This run uses the ASAP7 PDK with modified .lib files. The gates' delay, capacitance and power values were changed, so the results differ from those of the original ASAP7. The other PDK files (.lef, .gds, wire RC) are unchanged.

**src/rtl/phase_sampler.sv**
```systemverilog
// phase_sampler: decodes the spin of each coupled ring oscillator from its
// phase relative to reference oscillator 0. Each measurement spans one full
// reference period. The result is returned through a valid/ready handshake.
// Optional feature: define PHASE_SAMPLER_PERIOD_EN to add period_out, which
// reports the measured reference period alongside the spins.
module phase_sampler #(
   parameter int N  = 3,
   parameter int CW = 8
) (
   input  logic          clk,
   input  logic          rst,
   input  logic [N-1:0]  osc_in,
   input  logic          start,
   output logic          busy,
   output logic [N-1:0]  spin_out,
   output logic          spin_valid,
   input  logic          spin_ready,
`ifdef PHASE_SAMPLER_PERIOD_EN
   output logic [CW-1:0] period_out,
`endif
   output logic          timeout
);

   typedef enum logic [2:0] {
      IDLE,
      ARM,
      MEASURE,
      DECIDE,
      DONE
   } state_t;

   localparam logic [CW-1:0] CNT_MAX = '1;

   state_t                  state_q, state_d;
   logic [N-1:0]            sync1_q, sync1_d;
   logic [N-1:0]            sync2_q, sync2_d;
   logic [N-1:0]            hist_q, hist_d;
   logic [N-1:0]            osc_edge;
   logic [CW-1:0]           cnt_q, cnt_d;
   logic [N-1:1]            captured_q, captured_d;
   logic [N-1:1][CW-1:0]    phase_q, phase_d;
   logic [CW-1:0]           period_q, period_d;
   logic [N-1:0]            spin_q, spin_d;
   logic                    timeout_q, timeout_d;
   logic [N-1:1][CW+1:0]    phase4;
   logic [CW+1:0]           per_ext;
   logic [CW+1:0]           per3;
`ifdef PHASE_SAMPLER_PERIOD_EN
   logic [CW-1:0]           period_out_q, period_out_d;
`endif

   // Two-flop synchronizer plus history flop, same depth on every bit so relative phase is kept
   always_comb begin
      sync1_d = osc_in;
      sync2_d = sync1_q;
      hist_d  = sync2_q;
   end

   assign osc_edge = sync2_q & ~hist_q;

   // Widened operands for the anti-phase band test: 4*phase against P and 3*P
   always_comb begin
      phase4 = '0;
      for (int i = 1; i < N; i++) begin
         phase4[i] = {phase_q[i], 2'b00};
      end
      per_ext = {2'b00, period_q};
      per3    = per_ext + {per_ext[CW:0], 1'b0};
   end

   // Measurement sequencer: next state, counter, phase captures and decoded result
   always_comb begin
      state_d    = state_q;
      cnt_d      = cnt_q;
      captured_d = captured_q;
      phase_d    = phase_q;
      period_d   = period_q;
      spin_d     = spin_q;
      timeout_d  = timeout_q;
`ifdef PHASE_SAMPLER_PERIOD_EN
      period_out_d = period_out_q;
`endif
      unique case (state_q)
         IDLE: begin
            if (start) begin
               state_d = ARM;
               cnt_d   = '0;
            end
         end
         ARM: begin
            cnt_d = cnt_q + 1'b1;
            if (cnt_q == CNT_MAX) begin
               state_d   = DONE;
               timeout_d = 1'b1;
               spin_d    = '0;
`ifdef PHASE_SAMPLER_PERIOD_EN
               period_out_d = '0;
`endif
            end else if (osc_edge[0]) begin
               cnt_d      = '0;
               captured_d = '0;
               for (int i = 1; i < N; i++) begin
                  if (osc_edge[i]) begin
                     captured_d[i] = 1'b1;
                     phase_d[i]    = '0;
                  end
               end
               state_d = MEASURE;
            end
         end
         MEASURE: begin
            cnt_d = cnt_q + 1'b1;
            if (cnt_q == CNT_MAX) begin
               state_d   = DONE;
               timeout_d = 1'b1;
               spin_d    = '0;
`ifdef PHASE_SAMPLER_PERIOD_EN
               period_out_d = '0;
`endif
            end else begin
               for (int i = 1; i < N; i++) begin
                  if (osc_edge[i] && !captured_q[i]) begin
                     captured_d[i] = 1'b1;
                     phase_d[i]    = osc_edge[0] ? '0 : cnt_q + 1'b1;
                  end
               end
               if (osc_edge[0]) begin
                  period_d = cnt_q + 1'b1;
                  state_d  = DECIDE;
               end
            end
         end
         DECIDE: begin
            spin_d = '0;
            for (int i = 1; i < N; i++) begin
               spin_d[i] = captured_q[i] && (phase4[i] > per_ext) && (phase4[i] < per3);
            end
`ifdef PHASE_SAMPLER_PERIOD_EN
            period_out_d = period_q;
`endif
            state_d = DONE;
         end
         DONE: begin
            if (spin_ready) begin
               state_d   = IDLE;
               timeout_d = 1'b0;
            end
         end
         default: begin
            state_d = IDLE;
         end
      endcase
   end

   // State and datapath registers; reset aborts any measurement in progress
   always_ff @(posedge clk or posedge rst) begin
      if (rst) begin
         state_q    <= IDLE;
         sync1_q    <= '0;
         sync2_q    <= '0;
         hist_q     <= '0;
         cnt_q      <= '0;
         captured_q <= '0;
         phase_q    <= '0;
         period_q   <= '0;
         spin_q     <= '0;
         timeout_q  <= 1'b0;
`ifdef PHASE_SAMPLER_PERIOD_EN
         period_out_q <= '0;
`endif
      end else begin
         state_q    <= state_d;
         sync1_q    <= sync1_d;
         sync2_q    <= sync2_d;
         hist_q     <= hist_d;
         cnt_q      <= cnt_d;
         captured_q <= captured_d;
         phase_q    <= phase_d;
         period_q   <= period_d;
         spin_q     <= spin_d;
         timeout_q  <= timeout_d;
`ifdef PHASE_SAMPLER_PERIOD_EN
         period_out_q <= period_out_d;
`endif
      end
   end

   assign busy       = (state_q != IDLE);
   assign spin_valid = (state_q == DONE);
   assign spin_out   = spin_q;
   assign timeout    = timeout_q;
`ifdef PHASE_SAMPLER_PERIOD_EN
   assign period_out = period_out_q;
`endif

endmodule

```
**config.mk**
```make
export PLATFORM = asap7
export DESIGN_NAME = phase_sampler
export DESIGN_NICKNAME = d
export VERILOG_FILES = /design/src/rtl/phase_sampler.sv
export SDC_FILE = /design/constraint.sdc
export NUM_CORES = 1
export LEC_CHECK = 0
export ABC_AREA = 1
export BUFFER_PORTS_ARGS = -buffer_cell BUFx2_ASAP7_75t_R
export CORE_AREA = 1 1 10.7 10.9
export CORNER = TC
export CTS_CLUSTER_SIZE = 24
export DETAILED_ROUTE_END_ITERATION = 8
export DIE_AREA = 0 0 11.7 11.9
export GPL_ROUTABILITY_DRIVEN = 1
export PLACE_DENSITY_LB_ADDON = 0.3
export SLEW_MARGIN = 0
export SYNTH_ARGS = -nofsm -noshare
export SYNTH_HDL_FRONTEND = slang
export SYNTH_SLANG_ARGS = --single-unit
export TC_NLDM_LIB_FILES = /design/modified/asap7sc7p5t_AO_RVT_TT_nldm_211120.lib /design/modified/asap7sc7p5t_INVBUF_RVT_TT_nldm_220122.lib /design/modified/asap7sc7p5t_OA_RVT_TT_nldm_211120.lib /design/modified/asap7sc7p5t_SIMPLE_RVT_TT_nldm_211120.lib /design/modified/asap7sc7p5t_SEQ_RVT_TT_nldm_220123.lib
```
**constraint.sdc**
```tcl
# times in ps, capacitances in fF
create_clock -name clk -period 340 [get_ports clk]
set_input_delay 0 -clock clk [delete_from_list [all_inputs] [get_ports clk]]
set_output_delay 0 -clock clk [all_outputs]
set_load 0.5 [all_outputs]
```
**asap7_excerpts/config.mk**
```make
# Excerpt of asap7/config.mk
# A value set with ?= is a default, which the design's own settings replace.
export DONT_USE_CELLS          = *x1p*_ASAP7* *xp*_ASAP7*
export DONT_USE_CELLS          += SDF* ICG*
export IO_PLACER_H             ?= M4
export IO_PLACER_V             ?= M5
export MIN_ROUTING_LAYER       ?= M2
export MIN_CLK_ROUTING_LAYER   ?= M4
export MAX_ROUTING_LAYER       ?= M7
```
**asap7_excerpts/tech.lef**
```lef
# Excerpt of asap7/lef/asap7_tech_1x_201209.lef
LAYER M1
  TYPE ROUTING ;
  DIRECTION VERTICAL ;
  PITCH 0.036 ;
  WIDTH 0.018 ;
END M1
LAYER M2
  TYPE ROUTING ;
  DIRECTION HORIZONTAL ;
  WIDTH 0.018 ;
  PITCH 0.045 0.036 ;
END M2
LAYER M3
  TYPE ROUTING ;
  DIRECTION VERTICAL ;
  PITCH 0.036 ;
  WIDTH 0.018 ;
END M3
LAYER M4
  TYPE ROUTING ;
  DIRECTION HORIZONTAL ;
  PITCH 0.048 ;
  WIDTH 0.024 ;
END M4
LAYER M5
  TYPE ROUTING ;
  DIRECTION VERTICAL ;
  PITCH 0.048 ;
  WIDTH 0.024 ;
END M5
LAYER M6
  TYPE ROUTING ;
  DIRECTION HORIZONTAL ;
  PITCH 0.064 ;
  WIDTH 0.032 ;
END M6
LAYER M7
  TYPE ROUTING ;
  DIRECTION VERTICAL ;
  PITCH 0.064 ;
  WIDTH 0.032 ;
  TYPE ROUTING ;
  DIRECTION VERTICAL ;
END M7
# Excerpt of asap7/lef/asap7sc7p5t_28_R_1x_220121a.lef
SITE asap7sc7p5t
  CLASS CORE ;
  SIZE 0.054 BY 0.270 ;
END asap7sc7p5t
```
**asap7_excerpts/setRC.tcl**
```tcl
# Excerpt of asap7/setRC.tcl
# Resistance in kohm and capacitance in fF, per um of wire. Final timing uses extracted values instead.
set_layer_rc -layer M2 -resistance 4.62311E-02 -capacitance 1.84542E-01
set_layer_rc -layer M3 -resistance 3.63251E-02 -capacitance 1.53955E-01
set_layer_rc -layer M4 -resistance 2.03083E-02 -capacitance 1.89434E-01
set_layer_rc -layer M5 -resistance 1.93005E-02 -capacitance 1.71593E-01
set_layer_rc -layer M6 -resistance 1.18619E-02 -capacitance 1.76146E-01
set_layer_rc -layer M7 -resistance 1.25311E-02 -capacitance 1.47030E-01
set_wire_rc -signal -resistance 3.23151E-02 -capacitance 1.73323E-01
set_wire_rc -clock -resistance 5.13971E-02 -capacitance 1.44549E-01
```
**asap7_excerpts/modified/cells.lib**
```liberty
/* modified .lib: these are not the original PDK's values */
/* An excerpt, not the whole library; the values are the modified ones that the flow read. It holds,
   for a selection of cell families, the type with the most instances after synthesis of the first
   run. Some cells of the worst setup path after synthesis of the first run are included. Some of
   that path's arcs have their delay table, with only the index points near the path's slews and
   loads. Where several tables fit an arc's edges, the slowest sets its delay; tables that set no
   delay on this path are left out. The other tables are samples, cut to their first index points.
   Units and nominal conditions, the same in each file, are given once. Other cells, attributes and
   tables are omitted. */
/* /design/modified/asap7sc7p5t_AO_RVT_TT_nldm_211120.lib (modified) */
library (asap7sc7p5t_AO_RVT_TT_nldm_211120) {
  delay_model : table_lookup;
  capacitive_load_unit (1,ff);
  leakage_power_unit : "1pW";
  time_unit : "1ps";
  voltage_unit : "1V";
  nom_voltage : 0.7;
  lu_table_template (delay_template_7x7_x1) {
    variable_1 : input_net_transition;
    variable_2 : total_output_net_capacitance;
  }
  power_lut_template (power_template_7x7_x1) {
    variable_1 : input_transition_time;
    variable_2 : total_output_net_capacitance;
  }
  cell (AOI21x1_ASAP7_75t_R) {
    area : 0.11664;
    leakage_power () {
      value : 121.881;
    }
    pin (Y) {
      direction : output;
      function : "(!A1 * !B) + (!A2 * !B)";
      max_capacitance : 23.04;
      timing () {
        related_pin : "B";
        timing_sense : negative_unate;
        timing_type : combinational;
        when : "(A1 * !A2)";
        cell_rise (delay_template_7x7_x1) {
          index_1 ("10, 20, 40");
          index_2 ("0.36, 0.72, 1.44, 2.88, 5.76");
          values ( \
            "8.86204, 10.1085, 12.6422, 17.5541, 27.1988", \
            "11.2463, 12.7973, 15.4139, 20.2695, 29.9458", \
            "14.4803, 16.4862, 20.0314, 25.8747, 35.6947" \
          );
        }
      }
      internal_power () {
        related_pin : "B";
        when : "(!A1 * !A2)";
        rise_power (power_template_7x7_x1) {
          index_1 ("5, 10, 20");
          index_2 ("0.36, 0.72, 1.44");
          values ( \
            "0.322144, 0.327157, 0.333273", \
            "0.314848, 0.321083, 0.326723", \
            "0.314516, 0.314438, 0.316395" \
          );
        }
      }
    }
    pin (A1) {
      direction : input;
      capacitance : 0.945642;
    }
    pin (A2) {
      direction : input;
      capacitance : 0.818796;
    }
    pin (B) {
      direction : input;
      capacitance : 0.964215;
    }
  }
}
/* /design/modified/asap7sc7p5t_INVBUF_RVT_TT_nldm_220122.lib (modified) */
library (asap7sc7p5t_INVBUF_RVT_TT_nldm_211120) {
  lu_table_template (delay_template_7x7_x1) {
    variable_1 : input_net_transition;
    variable_2 : total_output_net_capacitance;
  }
  cell (BUFx12f_ASAP7_75t_R) {
    area : 0.26244;
    pin (Y) {
      direction : output;
      function : "A";
      max_capacitance : 368.64;
      timing () {
        related_pin : "A";
        timing_sense : positive_unate;
        timing_type : combinational;
        cell_rise (delay_template_7x7_x1) {
          index_1 ("40, 80, 160");
          index_2 ("5.76, 11.52");
          values ( \
            "36.8411, 40.7225", \
            "46.6768, 50.72", \
            "59.6525, 64.0647" \
          );
        }
      }
    }
    pin (A) {
      direction : input;
      capacitance : 2.01488;
    }
  }
  cell (BUFx2_ASAP7_75t_R) {
    area : 0.0729;
    leakage_power () {
      value : 204.639;
    }
    pin (Y) {
      direction : output;
      function : "A";
      max_capacitance : 92.16;
    }
    pin (A) {
      direction : input;
      capacitance : 0.45948;
    }
  }
  cell (INVx1_ASAP7_75t_R) {
    area : 0.04374;
    leakage_power () {
      value : 70.5991;
    }
    pin (Y) {
      direction : output;
      function : "!A";
      max_capacitance : 46.08;
    }
    pin (A) {
      direction : input;
      capacitance : 0.700519;
    }
  }
  cell (INVx2_ASAP7_75t_R) {
    area : 0.05832;
    pin (Y) {
      direction : output;
      function : "!A";
      max_capacitance : 92.16;
      timing () {
        related_pin : "A";
        timing_sense : negative_unate;
        timing_type : combinational;
        cell_rise (delay_template_7x7_x1) {
          index_1 ("40, 80, 160");
          index_2 ("1.44, 2.88");
          values ( \
            "22.7494, 30.7278", \
            "30.6381, 41.6812", \
            "41.3509, 56.5877" \
          );
        }
      }
    }
    pin (A) {
      direction : input;
      capacitance : 1.34788;
    }
  }
}
/* /design/modified/asap7sc7p5t_OA_RVT_TT_nldm_211120.lib (modified) */
library (asap7sc7p5t_OA_RVT_TT_nldm_211120) {
  lu_table_template (delay_template_7x7_x1) {
    variable_1 : input_net_transition;
    variable_2 : total_output_net_capacitance;
  }
  cell (OA21x2_ASAP7_75t_R) {
    area : 0.10206;
    leakage_power () {
      value : 279.181;
    }
    pin (Y) {
      direction : output;
      function : "(A1 * B) + (A2 * B)";
      max_capacitance : 92.16;
      timing () {
        related_pin : "A1";
        timing_sense : positive_unate;
        timing_type : combinational;
        cell_rise (delay_template_7x7_x1) {
          index_1 ("5, 10");
          index_2 ("1.44, 2.88");
          values ( \
            "33.8662, 39.7874", \
            "36.3081, 42.2253" \
          );
        }
      }
    }
    pin (A1) {
      direction : input;
      capacitance : 0.554684;
    }
    pin (A2) {
      direction : input;
      capacitance : 0.584891;
    }
    pin (B) {
      direction : input;
      capacitance : 0.572654;
    }
  }
}
/* /design/modified/asap7sc7p5t_SIMPLE_RVT_TT_nldm_211120.lib (modified) */
library (asap7sc7p5t_SIMPLE_RVT_TT_nldm_211120) {
  lu_table_template (delay_template_7x7_x1) {
    variable_1 : input_net_transition;
    variable_2 : total_output_net_capacitance;
  }
  power_lut_template (power_template_7x7_x1) {
    variable_1 : input_transition_time;
    variable_2 : total_output_net_capacitance;
  }
  cell (AND2x2_ASAP7_75t_R) {
    area : 0.08748;
    leakage_power () {
      value : 214.194;
    }
    pin (Y) {
      direction : output;
      function : "(A * B)";
      max_capacitance : 92.16;
    }
    pin (A) {
      direction : input;
      capacitance : 0.512326;
    }
    pin (B) {
      direction : input;
      capacitance : 0.557901;
    }
  }
  cell (AND3x4_ASAP7_75t_R) {
    area : 0.20412;
    pin (Y) {
      direction : output;
      function : "(A * B * C)";
      max_capacitance : 184.32;
      timing () {
        related_pin : "A";
        timing_sense : positive_unate;
        timing_type : combinational;
        cell_rise (delay_template_7x7_x1) {
          index_1 ("10, 20, 40");
          index_2 ("2.88, 5.76, 11.52");
          values ( \
            "30.0115, 34.5673, 42.4249", \
            "33.2507, 37.9594, 45.8054", \
            "39.4336, 44.0862, 52.0622" \
          );
        }
      }
    }
    pin (A) {
      direction : input;
      capacitance : 1.05461;
    }
    pin (B) {
      direction : input;
      capacitance : 1.01001;
    }
    pin (C) {
      direction : input;
      capacitance : 1.04388;
    }
  }
  cell (NAND2x1_ASAP7_75t_R) {
    area : 0.08748;
    leakage_power () {
      value : 153.276;
    }
    pin (Y) {
      direction : output;
      function : "(!A) + (!B)";
      max_capacitance : 46.08;
    }
    pin (A) {
      direction : input;
      capacitance : 0.970379;
    }
    pin (B) {
      direction : input;
      capacitance : 0.970524;
    }
  }
  cell (NAND2x2_ASAP7_75t_R) {
    area : 0.1458;
    pin (Y) {
      direction : output;
      function : "(!A) + (!B)";
      max_capacitance : 92.16;
      timing () {
        related_pin : "B";
        timing_sense : negative_unate;
        timing_type : combinational;
        cell_fall (delay_template_7x7_x1) {
          index_1 ("40, 80");
          index_2 ("1.44, 2.88, 5.76");
          values ( \
            "15.5197, 20.3089, 27.7722", \
            "19.2631, 25.6602, 35.8557" \
          );
        }
      }
    }
    pin (A) {
      direction : input;
      capacitance : 1.88361;
    }
    pin (B) {
      direction : input;
      capacitance : 1.99873;
    }
  }
  cell (NOR2x1_ASAP7_75t_R) {
    area : 0.08748;
    leakage_power () {
      value : 110.785;
    }
    pin (Y) {
      direction : output;
      function : "(!A * !B)";
      max_capacitance : 46.08;
      internal_power () {
        related_pin : "B";
        rise_power (power_template_7x7_x1) {
          index_1 ("5, 10, 20");
          index_2 ("0.72, 1.44");
          values ( \
            "0.214396, 0.218598", \
            "0.207599, 0.214064", \
            "0.202932, 0.206377" \
          );
        }
      }
    }
    pin (A) {
      direction : input;
      capacitance : 0.931265;
    }
    pin (B) {
      direction : input;
      capacitance : 0.945977;
    }
  }
  cell (NOR2x2_ASAP7_75t_R) {
    area : 0.1458;
    pin (Y) {
      direction : output;
      function : "(!A * !B)";
      max_capacitance : 92.16;
      timing () {
        related_pin : "B";
        timing_sense : negative_unate;
        timing_type : combinational;
        cell_rise (delay_template_7x7_x1) {
          index_1 ("20, 40");
          index_2 ("5.76, 11.52");
          values ( \
            "21.1341, 32.1627", \
            "27.1105, 38.4484" \
          );
        }
      }
    }
    pin (A) {
      direction : input;
      capacitance : 1.79563;
    }
    pin (B) {
      direction : input;
      capacitance : 1.90727;
    }
  }
  cell (OR2x2_ASAP7_75t_R) {
    area : 0.08748;
    leakage_power () {
      value : 190.736;
    }
    pin (Y) {
      direction : output;
      function : "(A) + (B)";
      max_capacitance : 92.16;
      timing () {
        related_pin : "A";
        timing_sense : positive_unate;
        timing_type : combinational;
        cell_rise (delay_template_7x7_x1) {
          index_1 ("5, 10, 20");
          index_2 ("1.44, 2.88, 5.76");
          values ( \
            "16.6342, 19.6673, 25.0932", \
            "18.2203, 21.2677, 26.6961", \
            "21.2477, 24.2558, 29.6819" \
          );
        }
      }
    }
    pin (A) {
      direction : input;
      capacitance : 0.491515;
    }
    pin (B) {
      direction : input;
      capacitance : 0.505141;
    }
  }
  cell (TIEHIx1_ASAP7_75t_R) {
    area : 0.04374;
    leakage_power () {
      value : 1.16619;
    }
    pin (H) {
      direction : output;
      function : "1";
    }
  }
  cell (XOR2x2_ASAP7_75t_R) {
    area : 0.16038;
    leakage_power () {
      value : 445.089;
    }
    pin (Y) {
      direction : output;
      function : "(A * !B) + (!A * B)";
      max_capacitance : 92.16;
      timing () {
        related_pin : "A";
        timing_sense : positive_unate;
        timing_type : combinational;
        when : "!B";
        cell_rise (delay_template_7x7_x1) {
          index_1 ("5, 10");
          index_2 ("1.44, 2.88, 5.76");
          values ( \
            "29.3406, 34.3166, 42.8447", \
            "30.8771, 35.8497, 44.3777" \
          );
        }
      }
    }
    pin (A) {
      direction : input;
      capacitance : 0.782711;
    }
    pin (B) {
      direction : input;
      capacitance : 0.826226;
    }
  }
}
/* /design/modified/asap7sc7p5t_SEQ_RVT_TT_nldm_220123.lib (modified) */
library (asap7sc7p5t_SEQ_RVT_TT_nldm_220123) {
  lu_table_template (delay_template_7x7) {
    variable_1 : input_net_transition;
    variable_2 : total_output_net_capacitance;
  }
  power_lut_template (passive_power_template_7x1) {
    variable_1 : input_transition_time;
  }
  cell (DFFASRHQNx1_ASAP7_75t_R) {
    area : 0.37908;
    leakage_power () {
      value : 574.224;
    }
    pin (QN) {
      direction : output;
      function : "IQN";
      max_capacitance : 46.08;
      timing () {
        related_pin : "CLK";
        timing_sense : non_unate;
        timing_type : rising_edge;
        cell_fall (delay_template_7x7) {
          index_1 ("5, 10");
          index_2 ("2.88, 5.76, 11.52");
          values ( \
            "105.529, 126.613, 160.548", \
            "108.244, 129.328, 163.271" \
          );
        }
      }
    }
    pin (CLK) {
      direction : input;
      capacitance : 0.523076;
      internal_power () {
        when : "(!D * !RESETN * !SETN * !QN)";
        rise_power (passive_power_template_7x1) {
          index_1 ("5, 10, 20");
          values ( \
            "0.368479, 0.364469, 0.357735" \
          );
        }
      }
    }
    pin (D) {
      direction : input;
      capacitance : 0.634697;
    }
    pin (RESETN) {
      direction : input;
      capacitance : 0.835963;
    }
    pin (SETN) {
      direction : input;
      capacitance : 1.21978;
    }
    ff (IQN,IQNN) {
      clear : "!SETN";
      clocked_on : "CLK";
      next_state : "!D";
      preset : "!RESETN";
    }
  }
}
```
Results with the modified .lib:
---- Yosys cells after proc, flatten, opt, wreduce, memory -nomap -nowiden ----
Cells that the tools add are included.
word-level totals
  register bits after elaboration ......... 50
  latch bits .............................. 0
  bits in writable memories ............... 0
  bits in read-only memories .............. 0
  input bits .............................. 7
  memories ................................ 0
operators by class
  $add $sub $neg .......................... 2
  multiply operators ...................... 0
  divide/modulo/power cells ............... 0
  $lt $le $gt $ge ......................... 4
  equal/unequal tests ..................... 17
  shift operators ......................... 0
  multiplexer cells ....................... 32
  bitwise operators ....................... 3
  reduce and logical (&&, ||, !) cells .... 24
operators with widths
  kind                   number
  $mux W8                7
  $mux W16               3
  $pmux W16 S2           1
  $pmux W8 S3            1
  $mux W3                7
  $gt A10 B8 Y1          2
  $lt A10 B10 Y1         2
  $ne A2 B2 Y1 const B   8
  $pmux W3 S5            1
  $reduce_and A6 Y1      2
  $add A8 B9 Y10         1
  $reduce_and A5 Y1      2
  $add A8 B1 Y8 const B  1
  $eq A8 B8 Y1 const B   1
  $eq A3 B2 Y1 const B   2
  $logic_and A1 B1 Y1    6
  $mux W1                6
  $mux W2                3
  $ne A3 B3 Y1 const B   2
  $pmux W3 S2            1
  $reduce_and A3 Y1      2
  $reduce_bool A2 Y1     3
  $reduce_bool A3 Y1     2
  $ne A2 B1 Y1 const B   2
  12 further kinds       14

---- Depth between registers and ports, before layout ----
Gate-level depths: netlist of the first run.
  depth in word-level cells ............... 6
  depth in mapped cells ................... 13

---- Worst setup path after synthesis of the first run ----
Ideal clock, no wire load.
  kind .................................... register to register
  from .................................... register state_q[0]
  to ...................................... register phase_q, in the netlist phase4[19]
  library setup time ...................... 35.4 ps
  arrival ................................. 352.9 ps
  slack ................................... -48.3 ps
  cell stages (with the launch flop) ...... 11
  buffers on the path ..................... 1
  path through ............................ DFFASRHQNx1 INVx2 AND3x4 NOR2x2 AO31x2 AOI21x1 NAND2x2 NOR2x2 BUFx12f NOR2x1 AOI21x1
on the way
  cells in the longest elaborated chain, start to end .. 3
  elaborated cells on any way between the ends .. 10
ends and longest elaborated chain
  element                                                              RTL line  text
  start, declared                                                      34        state_t state_q, state_d;
  start signal, assigned                                               172       state_q <= state_d;
  $eq A3 B1 Y1 or $eq A3 B2 Y1 (tied branches)                         83        unique case (state_q)
  $ne A2 B2 Y1 (no source line) or $reduce_bool A2 Y1 (tied branches)  --
  $reduce_and A6 Y1 (no source line)                                   --
  end signal, assigned                                                 178       phase_q <= phase_d;
  end, declared                                                        41        logic [N-1:1][CW-1:0] phase_q, phase_d;
Parallel ways exist; a longest one is shown, timed or not.
A chain may end at the register's enable or synchronous reset.

---- Worst setup path after layout of the first run ----
  from .................................... register state_q[0]
  to ...................................... register phase_q, in the netlist phase4[5]
Same word-level chain as after synthesis.

---- The excerpt's cells in the synthesized netlist of the first run ----
instances and area
  cell                           number  area (µm²)
  NOR2x1                         54      4.724
  INVx1                          53      2.318
  DFFASRHQNx1                    49      18.575
  AOI21x1                        47      5.482
  NAND2x1                        43      3.762
  XOR2x2                         14      2.245
  AND2x2                         11      0.962
  BUFx2                          5       0.364
  NOR2x2                         4       0.583
  OR2x2                          4       0.350
  INVx2                          3       0.175
  BUFx12f                        2       0.525
  AND3x4                         2       0.408
  NAND2x2                        2       0.292
  OA21x2                         1       0.102
  TIEHIx1                        1       0.044
  types not in the excerpt (19)  75      8.704
  total                          370     49.616

---- Worst setup path after synthesis of the first run, arc by arc ----
Ideal clock, no wire load.
start of the path
  kind .................................... register to register
  clock arrival at the launching flip-flop .. 0.0 ps
arc by arc
  cell         arc        edge in and out  slew at the input (ps)  load capacitance (fF)  cell delay (ps)
  DFFASRHQNx1  CLK to QN  rise to fall     0.0                     3.77                   109.3
  INVx2        A to Y     fall to rise     68.8                    1.95                   32.0
  AND3x4       A to Y     rise to rise     37.1                    5.24                   42.4
  NOR2x2       B to Y     rise to fall     22.8                    2.44                   14.2
  AO31x2       B to Y     fall to fall     16.3                    2.42                   21.8
  AOI21x1      B to Y     fall to rise     11.2                    4.63                   23.7
  NAND2x2      B to Y     rise to fall     41.1                    2.39                   18.8
  NOR2x2       B to Y     fall to rise     21.8                    8.64                   27.2
  BUFx12f      A to Y     rise to rise     41.7                    8.32                   39.0
  NOR2x1       B to Y     rise to fall     18.3                    0.96                   11.9
  AOI21x1      B to Y     fall to rise     20.4                    0.63                   12.5
end of the path
  arrival ................................. 352.9 ps
  data required time ...................... 304.6 ps
  slack ................................... -48.3 ps

Results with the modified .lib:
==> impl_metrics.toml, run 1 <==
[drt]
route.vias.total = 3606
wl_per_cell_um = 1.65
viasPerCell = 6.08
finalWirelength_um = 977
dr.pass1.iters = 4
drt-initial-drc-count = 49
drcViolationCount = 0
antenna_left = 0

[layout]
drive_gt1_share_pct = 36.5
syn2layout_area_growth_pct = 27.7
diodes = 0
nFillCells = 466
nets = 527
mostFrequentLayoutCell = "BUFx3"
fin_cells = 593
layout_common_cells = "62 x BUFx3, 50 x NOR2x1, 49 x INVx1, 49 x DFFASRHQNx1, 49 x TIEHIx1"
regArea_um2 = 18.6
multi_input_area_um2 = 27.6
finish.utilization_pct = 67.4

[logic_synthesis]
syn_area_um2 = 49.6
synth_seq_area_share_pct = 37.4
syn_inst = 370
ys_seq_elements = 49
syn_avg_cell_area_um2 = 0.134
async_flop_share_pct = 100
yosysUniqueCellTypes = 35
ys_warn_count = 1
synth_flop_cell = "DFFASRHQNx1"

[critical_path]
cpMaxStageDelayCell = "DFFASRHQNx1"
worstReg2RegEnd = "phase4[5]$_DFFE_PP0P_"
cp_max_fo = 8
crit_type = "flip-flop to flip-flop"
r2r-start = "state_q[0]$_DFFE_PP0P_"
worst_ep_arrival_time_ps = 467
max_stage_delay_ps = 135
crit_chain = "BUFx3 > AND3x4 > NOR2x2 > AO31x2 > AOI21x1 > NAND2x2 > NOR2x2 > AOI21x1"
cp-start-kind = "flip-flop"
rr_worst_depth = 8
cp.required_ps = 402
end_kind = "flip-flop"
reg2reg_slack_ps = -65

[sta]
clock.fmax_ghz = 2.47
worstMarginPinSlew_ps = 135
fin_ws_ps = -65.2
rsz0062_at_grt = "true"
hold_viol_final = 0
holdWs_ps = 6.67
skew_ps = 12.9
setup-tns-final_ps = -1931
drv_slew = 0
slew_headroom_pct = 57.9
setup_viol = 40
post-route-period-util_pct = 119
min_period_ps = 405

[floorplan]
die-area_um2 = 139
ios = 13
initial_core_util_pct = 52.8
die_h_um = 11.9
num_rows = 36
core_area_um2 = 94.0
dieWidth_um = 11.7

[power_and_ir_drop]
p_leak_nw = 75.4
power_frac_clock_pct = 8.1
p_switching_uw = 411
p_int_uw = 619
comb_power_share_pct = 59.1
power_density_nw_per_um2 = 16300
swShare_pct = 39.9
pwr-share-seq_pct = 32.9
vdd_ir_drop_max_v = 0.00553

[clock_tree]
clock_path_buffers = 2
root_buffer = "BUFx2"
htreeDepth = 2
cts_buffers = 5
clock_latency_ps = 92
tritoncts = "built"
cts.clk_slew.worst_paths_ps = 77
cts.sinks = 49

[placement]
hpwl_um = 667
gp_congestion = 0.557
port-buffer-count = 11
dp.cells = 542

[grt]
first_global_vias = 3524
globalRoute.totalOverflow = 0
grt_pass1_wl_um = 1610
grt_max_degree = 31
grt_usage_pct = 9.03

[run_status]
violations = "setup timing"
outcome = "finished with violations"

[worst_hold_path]
hold_path.class = "input pin to async pin"

[flow_run]
drv_cap = 0
-- worst max-delay path by stage --
stage	startpoint	end	slack, ps	cells past startpoint
2_1_floorplan	state_q[0]$_DFFE_PP0P_	phase4[2]$_DFFE_PP0P_	-45	10
3_3_place_gp	period_q[3]$_DFFE_PP0P_	spin_out[1]$_DFFE_PP0P_	-56	12
3_5_place_dp	period_q[3]$_DFFE_PP0P_	spin_out[1]$_DFFE_PP0P_	-61	12
4_1_cts	period_q[3]$_DFFE_PP0P_	spin_out[1]$_DFFE_PP0P_	-65	12
5_1_grt	state_q[0]$_DFFE_PP0P_	phase4[3]$_DFFE_PP0P_	-76	9
6_report	state_q[0]$_DFFE_PP0P_	phase4[5]$_DFFE_PP0P_	-65	8
-- registers in the layout (all words and copies together) (netlist names) --
register    cells
captured_q      2
cnt_q           8
hist_d          3
hist_q          3
period_q        8
phase4         16
spin_out        2
state_q         3
sync1_q         3
timeout         1
-- worst max-delay path, delay by kind of cell (launching register included) --
kind / cells / cell delay, ps
AO/OA/AOI/OAI: 3 / 59
buffers and inverters: 1 / 53
AND/OR/NAND/NOR: 4 / 121
flip-flops: 1 / 135
-- stage by stage --
stage / cell area, um2 / setup slack [ps] / total power, mW
CTS: 62.8 / -64.7 / 1.01
global placement: 58.0 / -56.1 / 0.868
global route: 63.3 / -76.0 / 1.07
detailed placement: 58.0 / -61.3 / 0.875
finish: 63.3 / -65.2 / 1.03
floorplan: 52.0 / -44.9 / 0.770
-- repair_timing --
action | CTS | global route
hold buffers | 26 | 0
pin swaps | 12 | 11
gates resized for setup | 28 | 11
endpoints found under the setup margin | 36 | 42
cloned | 5 | 0
setup buffers | 10 | 5
hold endpoints to repair | 36 | 0
-- routing by layer --
layer	up-vias	global-route usage, %	wire [um]
M7	-	0	0
M6	0	0	0
M5	0	1.65	10
M4	13	1.50	74
M3	156	21.3	557
M2	2008	18.9	334
M1	1429	-	-
-- cell families after synthesis --
family,Yosys count,synth area share (%)
AND/OR/NAND/NOR,128,24.4
AO/OA/AOI/OAI,103,24.0
buffers and inverters,73,9.17
flip-flops,49,37.4
XOR/XNOR,15,4.85
other,2,0.176
-- power by group through the flow --
stage	logic, mW	clock network (mW)	registers (mW)
final	0.609	0.0830	0.339
after global routing	0.639	0.0885	0.342
after CTS	0.591	0.0841	0.338
after detailed placement	0.529	0	0.346
after global placement	0.523	0	0.345
after floorplan	0.428	0	0.342
-- synth_stat cells (2+ instances only) --
cell type | count | area, um2
AND2x2 | 11 | 0.962
AND3x1 | 3 | 0.262
AND3x4 | 2 | 0.408
AO21x1 | 27 | 2.36
AO21x2 | 4 | 0.408
AO22x1 | 10 | 1.31
AO32x1 | 2 | 0.233
AOI211x1 | 4 | 0.700
AOI21x1 | 47 | 5.48
AOI22x1 | 5 | 0.729
BUFx12f | 2 | 0.525
BUFx2 | 5 | 0.365
BUFx3 | 4 | 0.350
BUFx4f | 2 | 0.233
BUFx6f | 4 | 0.583
DFFASRHQNx1 | 49 | 18.6
INVx1 | 53 | 2.32
INVx2 | 3 | 0.175
NAND2x1 | 43 | 3.76
NAND2x2 | 2 | 0.292
NOR2x1 | 54 | 4.72
NOR2x2 | 4 | 0.583
OR2x2 | 4 | 0.350
OR3x1 | 2 | 0.175
XOR2x2 | 14 | 2.25
-- area by class of cell --
class	count	area share [%]
clock buffer	6	0.714
clock inverter	2	0.276
inverter	56	4.07
multi-input combinational	250	43.6
sequential	49	29.3
tap	72	3.31
tie	50	3.45
timing repair buffer	108	15.2
No activity file was read; power rests on OpenSTA's default activity.
==> run 2: changes to the inputs <==
--- a/config.mk
+++ b/config.mk
@@ -7,11 +7,11 @@
 export LEC_CHECK = 0
 export ABC_AREA = 1
 export BUFFER_PORTS_ARGS = -buffer_cell BUFx2_ASAP7_75t_R
-export CORE_AREA = 1 1 10.7 10.9
+export CORE_AREA = 1 1 11.1 11.3
 export CORNER = TC
 export CTS_CLUSTER_SIZE = 24
 export DETAILED_ROUTE_END_ITERATION = 8
-export DIE_AREA = 0 0 11.7 11.9
+export DIE_AREA = 0 0 12.1 12.3
 export GPL_ROUTABILITY_DRIVEN = 1
 export PLACE_DENSITY_LB_ADDON = 0.3
 export SLEW_MARGIN = 0
Results with the modified .lib:
==> run 2 against run 1 <==
The flow still finishes with violations (setup timing). Global-route usage fell by 0.88 points. Worst setup slack lost 5.3 ps. Sequential cell count is the same. Sequential power about the same. Power up 0.37%. Die area rose by 6.9%. Register-to-register slack got worse by 5 ps. Clock power rose by 3.0%. Final area increased by 1.2%. First-iteration DRC count increased by 45%. Critical path type unchanged. Critical endpoint is now spin_out[1]$_DFFE_PP0P_. Highest routed layer unchanged.
==> impl_metrics.toml, run 2 (synthesized netlist as in run 1, its figures left out) <==
[drt]
wl_per_cell_um = 1.61
m3WireLength_um = 521
dr.pass1.iters = 3
viasPerCell = 5.99
drt-initial-drc-count = 71
finalWirelength_um = 953
antenna_left = 0
route.vias.total = 3538
wl_m2_um = 349
drcViolationCount = 0
wl_m4_um = 70

[floorplan]
num_rows = 37
core_area_um2 = 100
die_h_um = 12.3
die-area_um2 = 149
initial_core_util_pct = 49.4
dieWidth_um = 12.1
ios = 13

[power_and_ir_drop]
power_density_nw_per_um2 = 16100
p_leak_nw = 77.2
vdd_ir_drop_max_v = 0.00573

[sta]
slew_headroom_pct = 62.4
fin_ws_ps = -70.4
skew_ps = 11.6
drv_slew = 0
worstMarginPinSlew_ps = 120
post-route-period-util_pct = 121
rsz0062_at_grt = "true"
min_period_ps = 410
hold_viol_final = 0
holdWs_ps = 12.3
clock.fmax_ghz = 2.44
setup_viol = 41

[clock_tree]
cts.clk_slew.worst_paths_ps = 70
clock_path_buffers = 2
clock_latency_ps = 90
tritoncts = "built"
root_buffer = "BUFx2"
cts.sinks = 49
cts_buffers = 5
htreeDepth = 2

[critical_path]
r2r-start = "period_q[3]$_DFFE_PP0P_"
crit_type = "flip-flop to flip-flop"
cp.required_ps = 409
rr_worst_depth = 12
cp_max_fo = 4
cp_top_family = "flip-flops"
reg2reg_slack_ps = -70
crit_buf_inv = 2
max_stage_delay_ps = 126
worst_ep_arrival_time_ps = 479
crit_chain = "BUFx6f > XNOR2x2 > NOR2x1 > AOI21x1 > INVx2 > AOI21x1 > NOR2x2 > NAND2x1 > OR2x2 > NAND2x1 > AOI21x1 > OR2x2"
worstReg2RegEnd = "spin_out[1]$_DFFE_PP0P_"
cpMaxStageDelayCell = "DFFASRHQNx1"
cp-start-kind = "flip-flop"
crit_path_frequent_cell = "AOI21x1"
end_kind = "flip-flop"

[layout]
largest_register_ffs = 16
diodes = 0
syn2layout_area_growth_pct = 29.2
layout_common_cells = "56 x BUFx3, 49 x INVx1, 49 x DFFASRHQNx1, 49 x TIEHIx1, 47 x AOI21x1"
nets = 524
fin_cells = 591
nFillCells = 498
fin_area_um2 = 64.1
mostFrequentLayoutCell = "BUFx3"
drive_gt1_share_pct = 37.7

[run_status]
outcome = "finished with violations"
violations = "setup timing"

[placement]
port-buffer-count = 11
place_area_um2 = 58.1
gp_congestion = 0.548
dp.cells = 543
hpwl_um = 669

[grt]
globalRoute.totalOverflow = 0
grt_pass1_wl_um = 1590
grt_usage_pct = 8.15
grt_max_degree = 33
first_global_vias = 3500

[worst_hold_path]
hold_path.class = "input pin to async pin"

[flow_run]
drv_cap = 0
## run 2: changes by cell type in the layout (fill, tap and decap cells not counted), moves of 2 or more
cell and change:
AND3x4 +2, BUFx12f +2, BUFx3 -6, INVx3 -2
NOR2x1 -9, NOR2x2 +9
## run 2: where the power goes
part,internal (mW),total (mW),switching [mW]
combinational,0.306,0.610,0.304
sequential,0.295,0.338,0.0429
clock,0.0273,0.0855,0.0582
## run 2: per-stage QoR
stage | util (%) | setup TNS (ps) | setup WS [ps] | total power [mW]
floorplan | - | -853 | -44.9 | 0.770
global placement | 57.9 | -750 | -50.1 | 0.871
detailed placement | 57.9 | -899 | -55.9 | 0.877
CTS | 63.5 | -1258 | -68.0 | 1.03
global route | 63.9 | -1745 | -80.7 | 1.07
finish | 63.9 | -1329 | -70.4 | 1.03
## run 2: final cells by class
cell class	instances	area, um2	share of cell area [%]
tie cells	50	2.19	3.41
inverters	56	2.58	4.02
multi-input cells	250	28.3	44.2
flip-flops and latches	49	18.6	29.0
clock buffers	6	0.569	0.887
repair buffers	105	9.65	15.1
well taps	74	2.16	3.37
clock inverters	1	0.0875	0.136
## run 2: metal layers
metal,part of all wire [%],vias up,global-route usage [%]
M1,-,1422,-
M2,37,1941,17.7
M3,55,164,18.5
M4,7.3,11,1.54
M5,1.3,0,1.51
M6,0,0,0
M7,0,-,0
## run 2: tightest hold or removal path, cell delays in order
cell and delay (ps):
BUFx2 22, BUFx2 26, BUFx2 26, BUFx2 28, INVx2 17, BUFx6f 53
## run 2: how the worst max path moves through the flow
stage                       startpoint                       to  slack [ps]  depth (start not counted)
2_1_floorplan   state_q[0]$_DFFE_PP0P_    phase4[2]$_DFFE_PP0P_         -45                         10
3_3_place_gp   period_q[3]$_DFFE_PP0P_  spin_out[1]$_DFFE_PP0P_         -50                         12
3_5_place_dp   period_q[3]$_DFFE_PP0P_  spin_out[1]$_DFFE_PP0P_         -56                         12
4_1_cts        period_q[3]$_DFFE_PP0P_  spin_out[1]$_DFFE_PP0P_         -68                         12
5_1_grt        period_q[3]$_DFFE_PP0P_  spin_out[1]$_DFFE_PP0P_         -81                         13
6_report       period_q[3]$_DFFE_PP0P_  spin_out[1]$_DFFE_PP0P_         -70                         12
## run 2: timing repair
action	4_1_cts	5_1_grt
cloned	5	0
hold buffers	27	0
pin swaps	14	3
resized for setup	42	7
setup endpoints to repair	39	42
hold endpoints to repair	41	0
setup buffers	8	3
